`config.mk`:
```
export PLATFORM = ihp-sg13g2
export DESIGN_NAME = i8080_rx_capture_flat
export DESIGN_NICKNAME = d
export VERILOG_FILES = /design/src/rtl/i8080_rx_capture_pkg.sv /design/src/rtl/i8080_rx_capture_if.sv /design/src/rtl/i8080_bus_sync.sv /design/src/rtl/i8080_rx_capture.sv /design/src/flat_wrapper.sv
export SDC_FILE = /design/constraint.sdc
export NUM_CORES = 1
export LEC_CHECK = 0
export BUFFER_PORTS_ARGS = -buffer_cell sg13g2_buf_4
export CORE_UTILIZATION = 40
export DETAILED_ROUTE_END_ITERATION = 8
export SYNTH_ARGS = -nofsm -noshare
export SYNTH_HDL_FRONTEND = slang
export SYNTH_HIERARCHICAL = 1
export SYNTH_SLANG_ARGS = --single-unit
```
`constraint.sdc`:
```
create_clock -name CLK -period 2.1 [get_ports CLK]
set_clock_uncertainty 0.15 [all_clocks]
set_input_delay 0.21 -clock CLK [delete_from_list [all_inputs] [get_ports CLK]]
set_output_delay 0.21 -clock CLK [all_outputs]
set_load 0.005 [all_outputs]
```
`src/rtl/i8080_rx_capture_pkg.sv`:
```
// Shared types and constants for the i8080 receive/capture slice.
package i8080_pkg;

  localparam int BUS_W = 16;

  localparam logic [7:0] CMD_CASET = 8'h2A;
  localparam logic [7:0] CMD_PASET = 8'h2B;
  localparam logic [7:0] CMD_RAMWR = 8'h2C;

  typedef enum logic [1:0] {
    ST_IDLE  = 2'd0,
    ST_CASET = 2'd1,
    ST_PASET = 2'd2,
    ST_RAMWR = 2'd3
  } state_t;

  // Counter increment that sticks at all-ones.
  function automatic logic [15:0] sat_inc16(input logic [15:0] v);
    return (v == 16'hFFFF) ? v : v + 16'd1;
  endfunction

endpackage

```
`src/rtl/i8080_rx_capture_if.sv`:
```
// i8080 (DBI) parallel write bus as seen by the host (master) and the receiver (slave).
interface i8080_rx_capture_if;
  import i8080_pkg::*;

  logic             I80_CS_N;
  logic             I80_WR_N;
  logic             I80_RS;
  logic [BUS_W-1:0] I80_D;

  modport master (output I80_CS_N, output I80_WR_N, output I80_RS, output I80_D);
  modport slave  (input  I80_CS_N, input  I80_WR_N, input  I80_RS, input  I80_D);

endinterface

```
`src/rtl/i8080_bus_sync.sv`:
```
// Synchroniser chain for the asynchronous i8080 pins plus WR_N rising-edge detect.
module i8080_bus_sync
  import i8080_pkg::*;
#(
  parameter int SYNC_STAGES = 2
) (
  input  logic             clk,
  input  logic             rst,
  input  logic             cs_n,
  input  logic             wr_n,
  input  logic             rs,
  input  logic [BUS_W-1:0] d,
  output logic             wr_evt,
  output logic             rs_s,
  output logic [BUS_W-1:0] d_s,
  output logic             cs_s
);

  logic [SYNC_STAGES-1:0] cs_q;
  logic [SYNC_STAGES-1:0] wr_q;
  logic [SYNC_STAGES-1:0] rs_q;
  logic [BUS_W-1:0]       d_q [SYNC_STAGES];
  logic                   wr_prev;

  // Shift every pin through the flop chain; reset parks the bus at its idle levels.
  always_ff @(posedge clk) begin
    if (rst) begin
      cs_q    <= '1;
      wr_q    <= '1;
      rs_q    <= '0;
      wr_prev <= 1'b1;
      for (int i = 0; i < SYNC_STAGES; i++) d_q[i] <= '0;
    end else begin
      cs_q    <= {cs_q[SYNC_STAGES-2:0], cs_n};
      wr_q    <= {wr_q[SYNC_STAGES-2:0], wr_n};
      rs_q    <= {rs_q[SYNC_STAGES-2:0], rs};
      wr_prev <= wr_q[SYNC_STAGES-1];
      d_q[0]  <= d;
      for (int i = 1; i < SYNC_STAGES; i++) d_q[i] <= d_q[i-1];
    end
  end

  // Synchronised views; wr_evt is the bare WR_N low-to-high edge, cs qualification is left to the caller.
  always_comb begin
    cs_s   = cs_q[SYNC_STAGES-1];
    rs_s   = rs_q[SYNC_STAGES-1];
    d_s    = d_q[SYNC_STAGES-1];
    wr_evt = ~wr_prev & wr_q[SYNC_STAGES-1];
  end

endmodule

```
`src/rtl/i8080_rx_capture.sv`:
```
// i8080 write-bus receiver: decodes CASET/PASET/RAMWR, tracks the write cursor, pushes RGB565 pixels.
//
//  state    | meaning
//  ST_IDLE  | no active command, data writes ignored
//  ST_CASET | collecting XS/XE bytes, P selects the byte
//  ST_PASET | collecting YS/YE bytes, P selects the byte
//  ST_RAMWR | data writes are pixels at the cursor
module i8080_rx_capture
  import i8080_pkg::*;
#(
  parameter int         SYNC_STAGES = 2,
  parameter int         H_RES       = 800,
  parameter int         V_RES       = 480,
  parameter logic [7:0] CMD_CASET   = i8080_pkg::CMD_CASET,
  parameter logic [7:0] CMD_PASET   = i8080_pkg::CMD_PASET,
  parameter logic [7:0] CMD_RAMWR   = i8080_pkg::CMD_RAMWR
) (
  input  logic                CLK,
  input  logic                RST,
  i8080_rx_capture_if.slave   i80,
  output logic                FIFO_WE,
  output logic [BUS_W-1:0]    FIFO_WDATA,
  input  logic                FIFO_FULL,
  output logic                FRAME_START,
  output logic [15:0]         OVF_CNT,
  output logic [15:0]         CUR_X,
  output logic [15:0]         CUR_Y
);

  localparam logic [15:0] XE_RST = 16'(H_RES - 1);
  localparam logic [15:0] YE_RST = 16'(V_RES - 1);

  logic             wr_edge, rs_s, cs_s, evt;
  logic [BUS_W-1:0] d_s;

  i8080_bus_sync #(.SYNC_STAGES(SYNC_STAGES)) u_sync (
    .clk    (CLK),
    .rst    (RST),
    .cs_n   (i80.I80_CS_N),
    .wr_n   (i80.I80_WR_N),
    .rs     (i80.I80_RS),
    .d      (i80.I80_D),
    .wr_evt (wr_edge),
    .rs_s   (rs_s),
    .d_s    (d_s),
    .cs_s   (cs_s)
  );

  assign evt = wr_edge & ~cs_s;

  state_t      state, state_nxt;
  logic [1:0]  p, p_nxt;
  logic [15:0] xs, xe, ys, ye;
  logic [15:0] xs_nxt, xe_nxt, ys_nxt, ye_nxt;
  logic [15:0] cx_nxt, cy_nxt, ovf_nxt;
  logic [15:0] wdata_nxt;
  logic        we_nxt, fs_nxt;

  // State, window, cursor and output registers.
  always_ff @(posedge CLK) begin
    if (RST) begin
      state       <= ST_IDLE;
      p           <= 2'd0;
      xs          <= 16'd0;
      xe          <= XE_RST;
      ys          <= 16'd0;
      ye          <= YE_RST;
      CUR_X       <= 16'd0;
      CUR_Y       <= 16'd0;
      OVF_CNT     <= 16'd0;
      FIFO_WE     <= 1'b0;
      FIFO_WDATA  <= '0;
      FRAME_START <= 1'b0;
    end else begin
      state       <= state_nxt;
      p           <= p_nxt;
      xs          <= xs_nxt;
      xe          <= xe_nxt;
      ys          <= ys_nxt;
      ye          <= ye_nxt;
      CUR_X       <= cx_nxt;
      CUR_Y       <= cy_nxt;
      OVF_CNT     <= ovf_nxt;
      FIFO_WE     <= we_nxt;
      FIFO_WDATA  <= wdata_nxt;
      FRAME_START <= fs_nxt;
    end
  end

  // Command decode, parameter capture and pixel/cursor handling on each write event.
  always_comb begin
    state_nxt = state;
    p_nxt     = p;
    xs_nxt    = xs;
    xe_nxt    = xe;
    ys_nxt    = ys;
    ye_nxt    = ye;
    cx_nxt    = CUR_X;
    cy_nxt    = CUR_Y;
    ovf_nxt   = OVF_CNT;
    we_nxt    = 1'b0;
    wdata_nxt = FIFO_WDATA;
    fs_nxt    = 1'b0;

    if (evt) begin
      if (!rs_s) begin
        if (d_s[7:0] == CMD_CASET) begin
          state_nxt = ST_CASET;
          p_nxt     = 2'd0;
        end else if (d_s[7:0] == CMD_PASET) begin
          state_nxt = ST_PASET;
          p_nxt     = 2'd0;
        end else if (d_s[7:0] == CMD_RAMWR) begin
          state_nxt = ST_RAMWR;
          cx_nxt    = xs;
          cy_nxt    = ys;
          fs_nxt    = 1'b1;
        end else begin
          state_nxt = ST_IDLE;
        end
      end else begin
        case (state)
          ST_CASET, ST_PASET: begin
            case ({state == ST_PASET, p})
              3'b000: xs_nxt[15:8] = d_s[7:0];
              3'b001: xs_nxt[7:0]  = d_s[7:0];
              3'b010: xe_nxt[15:8] = d_s[7:0];
              3'b011: xe_nxt[7:0]  = d_s[7:0];
              3'b100: ys_nxt[15:8] = d_s[7:0];
              3'b101: ys_nxt[7:0]  = d_s[7:0];
              3'b110: ye_nxt[15:8] = d_s[7:0];
              default: ye_nxt[7:0] = d_s[7:0];
            endcase
            p_nxt = p + 2'd1;
            if (p == 2'd3) state_nxt = ST_IDLE;
          end
          ST_RAMWR: begin
            if (!FIFO_FULL) begin
              we_nxt    = 1'b1;
              wdata_nxt = d_s;
            end else begin
              ovf_nxt = sat_inc16(OVF_CNT);
            end
            if (CUR_X == xe) begin
              cx_nxt = xs;
              cy_nxt = (CUR_Y == ye) ? ys : CUR_Y + 16'd1;
            end else begin
              cx_nxt = CUR_X + 16'd1;
            end
          end
          default: ;
        endcase
      end
    end
  end

endmodule

```
`src/flat_wrapper.sv`:
```
// flat-port wrapper written by rule: the top's interface ports become plain ports
module i8080_rx_capture_flat import i8080_pkg::*;
#(
  parameter int         SYNC_STAGES = 2,
  parameter int         H_RES       = 800,
  parameter int         V_RES       = 480,
  parameter logic [7:0] CMD_CASET   = i8080_pkg::CMD_CASET,
  parameter logic [7:0] CMD_PASET   = i8080_pkg::CMD_PASET,
  parameter logic [7:0] CMD_RAMWR   = i8080_pkg::CMD_RAMWR
)
  (CLK, RST, FIFO_WE, FIFO_WDATA, FIFO_FULL, FRAME_START, OVF_CNT, CUR_X, CUR_Y, i80_I80_CS_N, i80_I80_WR_N, i80_I80_RS, i80_I80_D);
  i8080_rx_capture_if i80_i ();
  input  logic CLK;
  input  logic RST;
  output logic FIFO_WE;
  output logic [BUS_W-1:0] FIFO_WDATA;
  input  logic FIFO_FULL;
  output logic FRAME_START;
  output logic [15:0] OVF_CNT;
  output logic [15:0] CUR_X;
  output logic [15:0] CUR_Y;
  input wire logic [$bits(i80_i.I80_CS_N)-1:0] i80_I80_CS_N;
  input wire logic [$bits(i80_i.I80_WR_N)-1:0] i80_I80_WR_N;
  input wire logic [$bits(i80_i.I80_RS)-1:0] i80_I80_RS;
  input wire logic [$bits(i80_i.I80_D)-1:0] i80_I80_D;
  assign i80_i.I80_CS_N = i80_I80_CS_N;
  assign i80_i.I80_WR_N = i80_I80_WR_N;
  assign i80_i.I80_RS = i80_I80_RS;
  assign i80_i.I80_D = i80_I80_D;
  i8080_rx_capture #(.SYNC_STAGES(SYNC_STAGES), .H_RES(H_RES), .V_RES(V_RES), .CMD_CASET(CMD_CASET), .CMD_PASET(CMD_PASET), .CMD_RAMWR(CMD_RAMWR)) u_core (.CLK(CLK), .RST(RST), .i80(i80_i), .FIFO_WE(FIFO_WE), .FIFO_WDATA(FIFO_WDATA), .FIFO_FULL(FIFO_FULL), .FRAME_START(FRAME_START), .OVF_CNT(OVF_CNT), .CUR_X(CUR_X), .CUR_Y(CUR_Y));
endmodule
```
==> results of run 1 <==
timing repair:
item | 4_1_cts | 5_1_grt
setup buffers | 0 | 0
hold endpoints to repair | 29 | 0
hold buffers | 21 | 0
cell families after synthesis:
kind of cell    count (synthesis)
compound gates                185
xor+xnor                       45
buf+inv                       118
flops                         173
mux                            24
other cells                     2
simple gates                  417
worst max path at each step:
stage	start	end	slack, ps	cells past startpoint
after detailed placement	u_core/u_sync/wr_q[1]	u_core/xs[3]	210	8
after CTS	u_core/u_sync/wr_q[1]	u_core/xs[3]	190	8
after floorplan	u_core/u_sync/d_q[0][20]	u_core/CUR_Y[10]	560	11
final	u_core/u_sync/wr_q[1]	u_core/xs[6]	170	8
after global placement	u_core/u_sync/wr_q[1]	u_core/xs[3]	220	8
after global routing	u_core/u_sync/wr_q[1]	u_core/xs[7]	80	8
registers in the layout, summed over array words and instances, names as in the netlist, 2 cells and up:
signal and cells:
u_core/u_sync/d_q 32, u_core/CUR_X 16, u_core/CUR_Y 16, u_core/FIFO_WDATA 16
u_core/OVF_CNT 16, u_core/xe 16, u_core/xs 16, u_core/ye 16
u_core/ys 16, u_core/p 2, u_core/state 2, u_core/u_sync/cs_q 2
u_core/u_sync/rs_q 2, u_core/u_sync/wr_q 2
synthesized netlist by cell type (26+ instances only):
cell type | count | area, um2
dfrbpq_1 | 173 | 8480
nand2_1 | 137 | 994
a21oi_1 | 101 | 916
buf_1 | 57 | 414
o21ai_1 | 50 | 454
nor2_1 | 47 | 341
nor3_1 | 39 | 354
nor2b_1 | 36 | 327
xor2_1 | 32 | 464
nand2b_1 | 30 | 272
or2_1 | 27 | 245
nand3_1 | 26 | 236
routing by layer:
| layer | GRT usage [%] | routed length [um] | vias up |
|---|---|---|---|
| Metal5 | 0 | 0 | - |
| Metal4 | 0.235 | 973 | 0 |
| Metal3 | 11.9 | 13600 | 151 |
| Metal2 | 18.9 | 16800 | 3234 |
| Metal1 | - | - | 3849 |
power groups by stage:
stage	Combinational, uW	Clock (uW)	Sequential (uW)
floorplan	123	0	4480
global placement	160	0	4490
detailed placement	161	0	4490
CTS	186	3400	4450
global route	212	3540	4450
finish	190	3340	4450
worst max-delay path, cell delays in order, from the launching register on:
cell	delay (ps)
dfrbpq_1	180
nor2b_1	100
nand2b_1	180
buf_1	170
or4_1	260
buf_1	180
nor2_1	340
nand2_1	170
a21oi_1	80
per-stage QoR:
stage / util (%) / setup slack, ps / instances
after detailed placement: 46.5 / 211 / 1213
final: 51.4 / 168 / 1296
after global routing: 51.4 / 78.2 / 1296
after global placement: 46.5 / 220 / 1213
after floorplan: - / 559 / 1135
after CTS: 51.4 / 186 / 1296
layout make-up:
type	count	area, um2
Fill cell	2215	19100
Sequential cell	173	8480
Multi-Input combinational cell	671	6530
Timing Repair Buffer	200	2280
Clock buffer	49	1500
Tie cell	173	1260
Inverter	17	92.5
Clock inverter	13	70.8
==> out/metrics.yaml, run 1 <==
status: "finished, violations left"
violations: "fanout limit"
dr.pass1.iters: 4
gp_congestion: 0.496
synthToLayoutAreaGrowth_pct: 25.5
fmax_ghz: 0.518
wirelength_um: 31400
antenna_left: 0
grt_pass1_vias: 7449
fin_area_um2: 20200
yosysSeqAreaShare_pct: 52.6
dp_hpwl_um: 23800
ys.flop_type: "dfrbpq_1"
period_share_pct: 92.0
synth_cells: 964
grt_max_degree: 17
yosysWarnings: 5
power_frac_comb_pct: 2.4
clockPowerShare_pct: 41.9
crit_required_ps: 2190
die_width_um: 236
grt-ovfl-total: 0
power_density_nw_per_um2: 395
internal_power_uw: 6800
place_area_um2: 18300
vias: 7234
slew_viol_final: 0
portBuffers: 87
worst_pin_slew_ps: 437
setup_viol: 0
ff2ff_path_depth: 8
peakVddDrop_v: 0.00845
finalHoldWorstSlack_ps: 107
clock-sinks: 173
synth_compound_area_share_pct: 11.0
syn_avg_cell_area_um2: 16.7
setup-tns-final_ps: 0
post-route-min-period_ps: 1930
leakage_uw: 1.32
arrival_ps: 2020
final_cell_mix: "dfrbpq_1, tiehi, nand2_1, a21oi_1"
path_clk_slew_ps: 30
clk_latency_ps: 370
hold_path_class: "flip-flop to flip-flop"
p_sw_share_pct: 14.8
initial_core_util_pct: 40.9
synth-simple-area-share_pct: 22.8
max_cap_violations: 0
ys_seq_elements: 173
drive_above_1_share_pct: 12.3
worstSetupPathType: "flip-flop to flip-flop"
holdPathStages: 1
path_max_fanout: 8
slew_headroom_pct: 82.6
r2r-start: "u_core/u_sync/wr_q[1]"
n_antenna_cell: 0
drt_iter0_markers: 322
die_h_um: 236
grt_pass1_wl_um: 49400
viasPerCell: 5.58
p_switching_uw: 1190
min-delay-start: "u_core/u_sync/d_q[0][15]"
cts.path.max_buffers: 3
drv_fanout: 1
rsz0062_at_grt: "false"
power_uw: 7990
cts_tree: "built"
placementRows: 52
cts_max_level: 5
hold_viol: 0
synth_area_um2: 16100
grtUsageTotal_pct: 7.60
ys_types: 35
die_area_um2: 55500
coreArea_um2: 39300
end_kind: "flip-flop"
num_tap_cells: 0
crit_path_start_kind: "flip-flop"
antenna_found_initial: 0
remaining_drc_errors: 0
synth_comb_area_leader: "simple AND/OR/NAND/NOR gates"
yosys-mux-area-fraction_pct: 2.70
synth-xor-area-share_pct: 4.06
r2r-end: "u_core/xs[6]"
rrSetupSlack_ps: 170
p_seq_share_pct: 55.8
postCtsResizedCells: 0
fin_nets: 1307
numCtsBuffers: 49
whs_endpoint: "u_core/u_sync/d_q[0][31]"
num_io_pins: 88
cts_root_buf: "buf_8"
wl_per_cell_um: 24.2
Power figures use the tool's default switching activity.
==> inputs of run 2 (changes only) <==
--- a/config.mk
+++ b/config.mk
@@ -8,6 +8,7 @@
 export BUFFER_PORTS_ARGS = -buffer_cell sg13g2_buf_4
 export CORE_UTILIZATION = 40
 export DETAILED_ROUTE_END_ITERATION = 8
+export PLACE_DENSITY = 0.58
 export SYNTH_ARGS = -nofsm -noshare
 export SYNTH_HDL_FRONTEND = slang
 export SYNTH_HIERARCHICAL = 1
==> run 2 against run 1 <==
Final cell count shrank 0.69%; sequential share of layout area grew 0.17 points; sequential power is essentially flat; final area shrank 0.40%; clock-buffer cell count is the same; the flow still finishes with violations (fanout limit); maximum frequency grew 1.9%; critical path depth shrank 1; clock power is essentially flat.
==> out/metrics.yaml, run 2 (same netlist as run 1, synthesis figures left out) <==
status: "finished, violations left"
violations: "fanout limit"
leakage_uw: 1.31  # -0.84%
crit_required_ps: 2190  # about the same
largest_register_ffs: 32  # unchanged
wl_per_cell_um: 24.6  # +1.5%
grt-ovfl-total: 0  # unchanged
dp_slack_ps: 268  # +56.7 ps
num_io_pins: 88  # unchanged
die_area_um2: 55500  # unchanged
initial_core_util_pct: 40.9  # unchanged
drv_fanout: 1  # unchanged
final_cell_mix: "dfrbpq_1, tiehi, nand2_1, a21oi_1, buf_4"
antenna_left: 0  # unchanged
path_max_fanout: 6  # -2
fmax_ghz: 0.527  # +1.9%
critical-path-max-stage-delay_ps: 350  # about the same
num_tap_cells: 0  # unchanged
worst_slack_ps: 204  # +35.6 ps
n_antenna_cell: 0  # unchanged
portBuffers: 87  # unchanged
clock-sinks: 173  # unchanged
gp_congestion: 0.502  # +1.3%
worst_pin_slew_ps: 452  # +14.4 ps
cts_root_buf: "buf_8"
vias: 7048  # -2.6%
numCtsBuffers: 49  # unchanged
min-delay-start: "FIFO_FULL"
drive_above_1_share_pct: 12.0  # -0.23 points
drt_iter0_markers: 279  # -13%
wirelength_um: 31600  # +0.78%
crit_path_start_kind: "flip-flop"
slew_viol_final: 0  # unchanged
antenna_found_initial: 0  # unchanged
slew_headroom_pct: 82.0  # -0.57 points
wl_metal4_um: 363  # -63%
metal2Wirelength_um: 17400  # +3.7%
peakVddDrop_v: 0.00527  # -38%
multi_input_area_um2: 6530  # unchanged
regArea_um2: 8480  # unchanged
grt_max_degree: 17  # unchanged
cts.path.max_buffers: 3  # unchanged
hold_path_class: "input pin to flip-flop"
rsz0062_at_grt: "false"
cts_max_level: 5  # unchanged
crit_path_start: "u_core/CUR_Y[14]"
cpMaxStageDelayCell: "nor4_1"
dr.pass1.iters: 4  # unchanged
clk_latency_ps: 370  # about the same
synthToLayoutAreaGrowth_pct: 25.0
end_kind: "flip-flop"
die_h_um: 236  # unchanged
arrival_ps: 1990  # -30 ps
grt_pass1_vias: 7454  # +0.067%
path_clk_slew_ps: 30  # about the same
grtUsageTotal_pct: 7.75  # +0.16 points
post-route-min-period_ps: 1900  # -35.6 ps
coreArea_um2: 39300  # unchanged
setup-tns-final_ps: 0  # unchanged
max_cap_violations: 0  # unchanged
hold_viol: 0  # unchanged
die_width_um: 236  # unchanged
worstSetupPathType: "flip-flop to flip-flop"
place_area_um2: 18200  # -0.36%
placementRows: 52  # unchanged
top_register: "u_core/u_sync/d_q"
grt_pass1_wl_um: 49800  # +0.83%
r2r-start: "u_core/CUR_Y[14]"
dp_hpwl_um: 23500  # -1.4%
wl_metal3_um: 13800  # +1.7%
power_density_nw_per_um2: 398  # +0.63%
fillCellCount: 2287  # +3.3%
fin_area_um2: 20100  # -0.40%
viasPerCell: 5.48  # -1.9%
path_cells: "xor2_1 > nor4_1 > nand4_1 > nand2_1 > buf_1 > a22oi_1 > o21ai_1"
remaining_drc_errors: 0  # unchanged
cts_tree: "built"
setup_viol: 0  # unchanged
fin_nets: 1298  # -0.69%
period_share_pct: 90.3  # -1.7 points
[run 2: changes by cell type in the layout (fill, tap and decap cells not counted), sizes merged]
cell         before  now
dlygate4sd3      21   20
buf             228  220
[run 2: what timing repair did]
action,4_1_cts,5_1_grt
hold buffers,20,0
endpoints found under the hold margin,20,0
setup buffers,0,0
gates resized for setup,0,0
[run 2: final timing paths]
path	endpoint	slack, ps	depth (start not counted)
worst min register to register	u_core/u_sync/d_q[0][16]	110	1
worst max register to register	u_core/CUR_Y[8]	200	7
worst max-delay path	u_core/CUR_Y[8]	200	7
worst min-delay path	u_core/OVF_CNT[1]	30	5
[run 2: layout make-up]
type,count,share of cell area (%)
Clock inverter,13,0.352
Tie cell,173,6.24
Inverter,17,0.460
Clock buffer,49,7.47
Sequential cell,173,42.1
Multi-Input combinational cell,671,32.4
Timing Repair Buffer,191,10.9
[run 2: metal layers]
metal | vias to the layer above | GRT usage (%) | part of all wire [%]
Metal2 | 3129 | 19.4 | 55
Metal5 | - | 0 | 0.0095
Metal3 | 88 | 12.3 | 44
Metal1 | 3829 | - | -
Metal4 | 2 | 0 | 1.1
[run 2: per-stage QoR]
stage | power (uW) | cells | utilization, % | hold WS, ps
global route | 8240 | 1287 | 51.2 | 15.0
floorplan | 4610 | 1135 | - | 95.2
detailed placement | 4650 | 1205 | 46.3 | 99.4
CTS | 8060 | 1287 | 51.2 | 4.49
finish | 8010 | 1287 | 51.2 | 26.4
global placement | 4650 | 1205 | 46.3 | 97.9
[run 2: critical path, delay by kind of cell, from the launching register on]
family	cells	cell delay (ps)
simple gates	3	870
flops	1	250
compound gates	2	200
buf+inv	1	170
xor+xnor	1	130
[run 2: report_power, final]
part	internal [uW]	switching (uW)
combinational	79.0	108
clock	2280	1090
sequential	4440	9.26
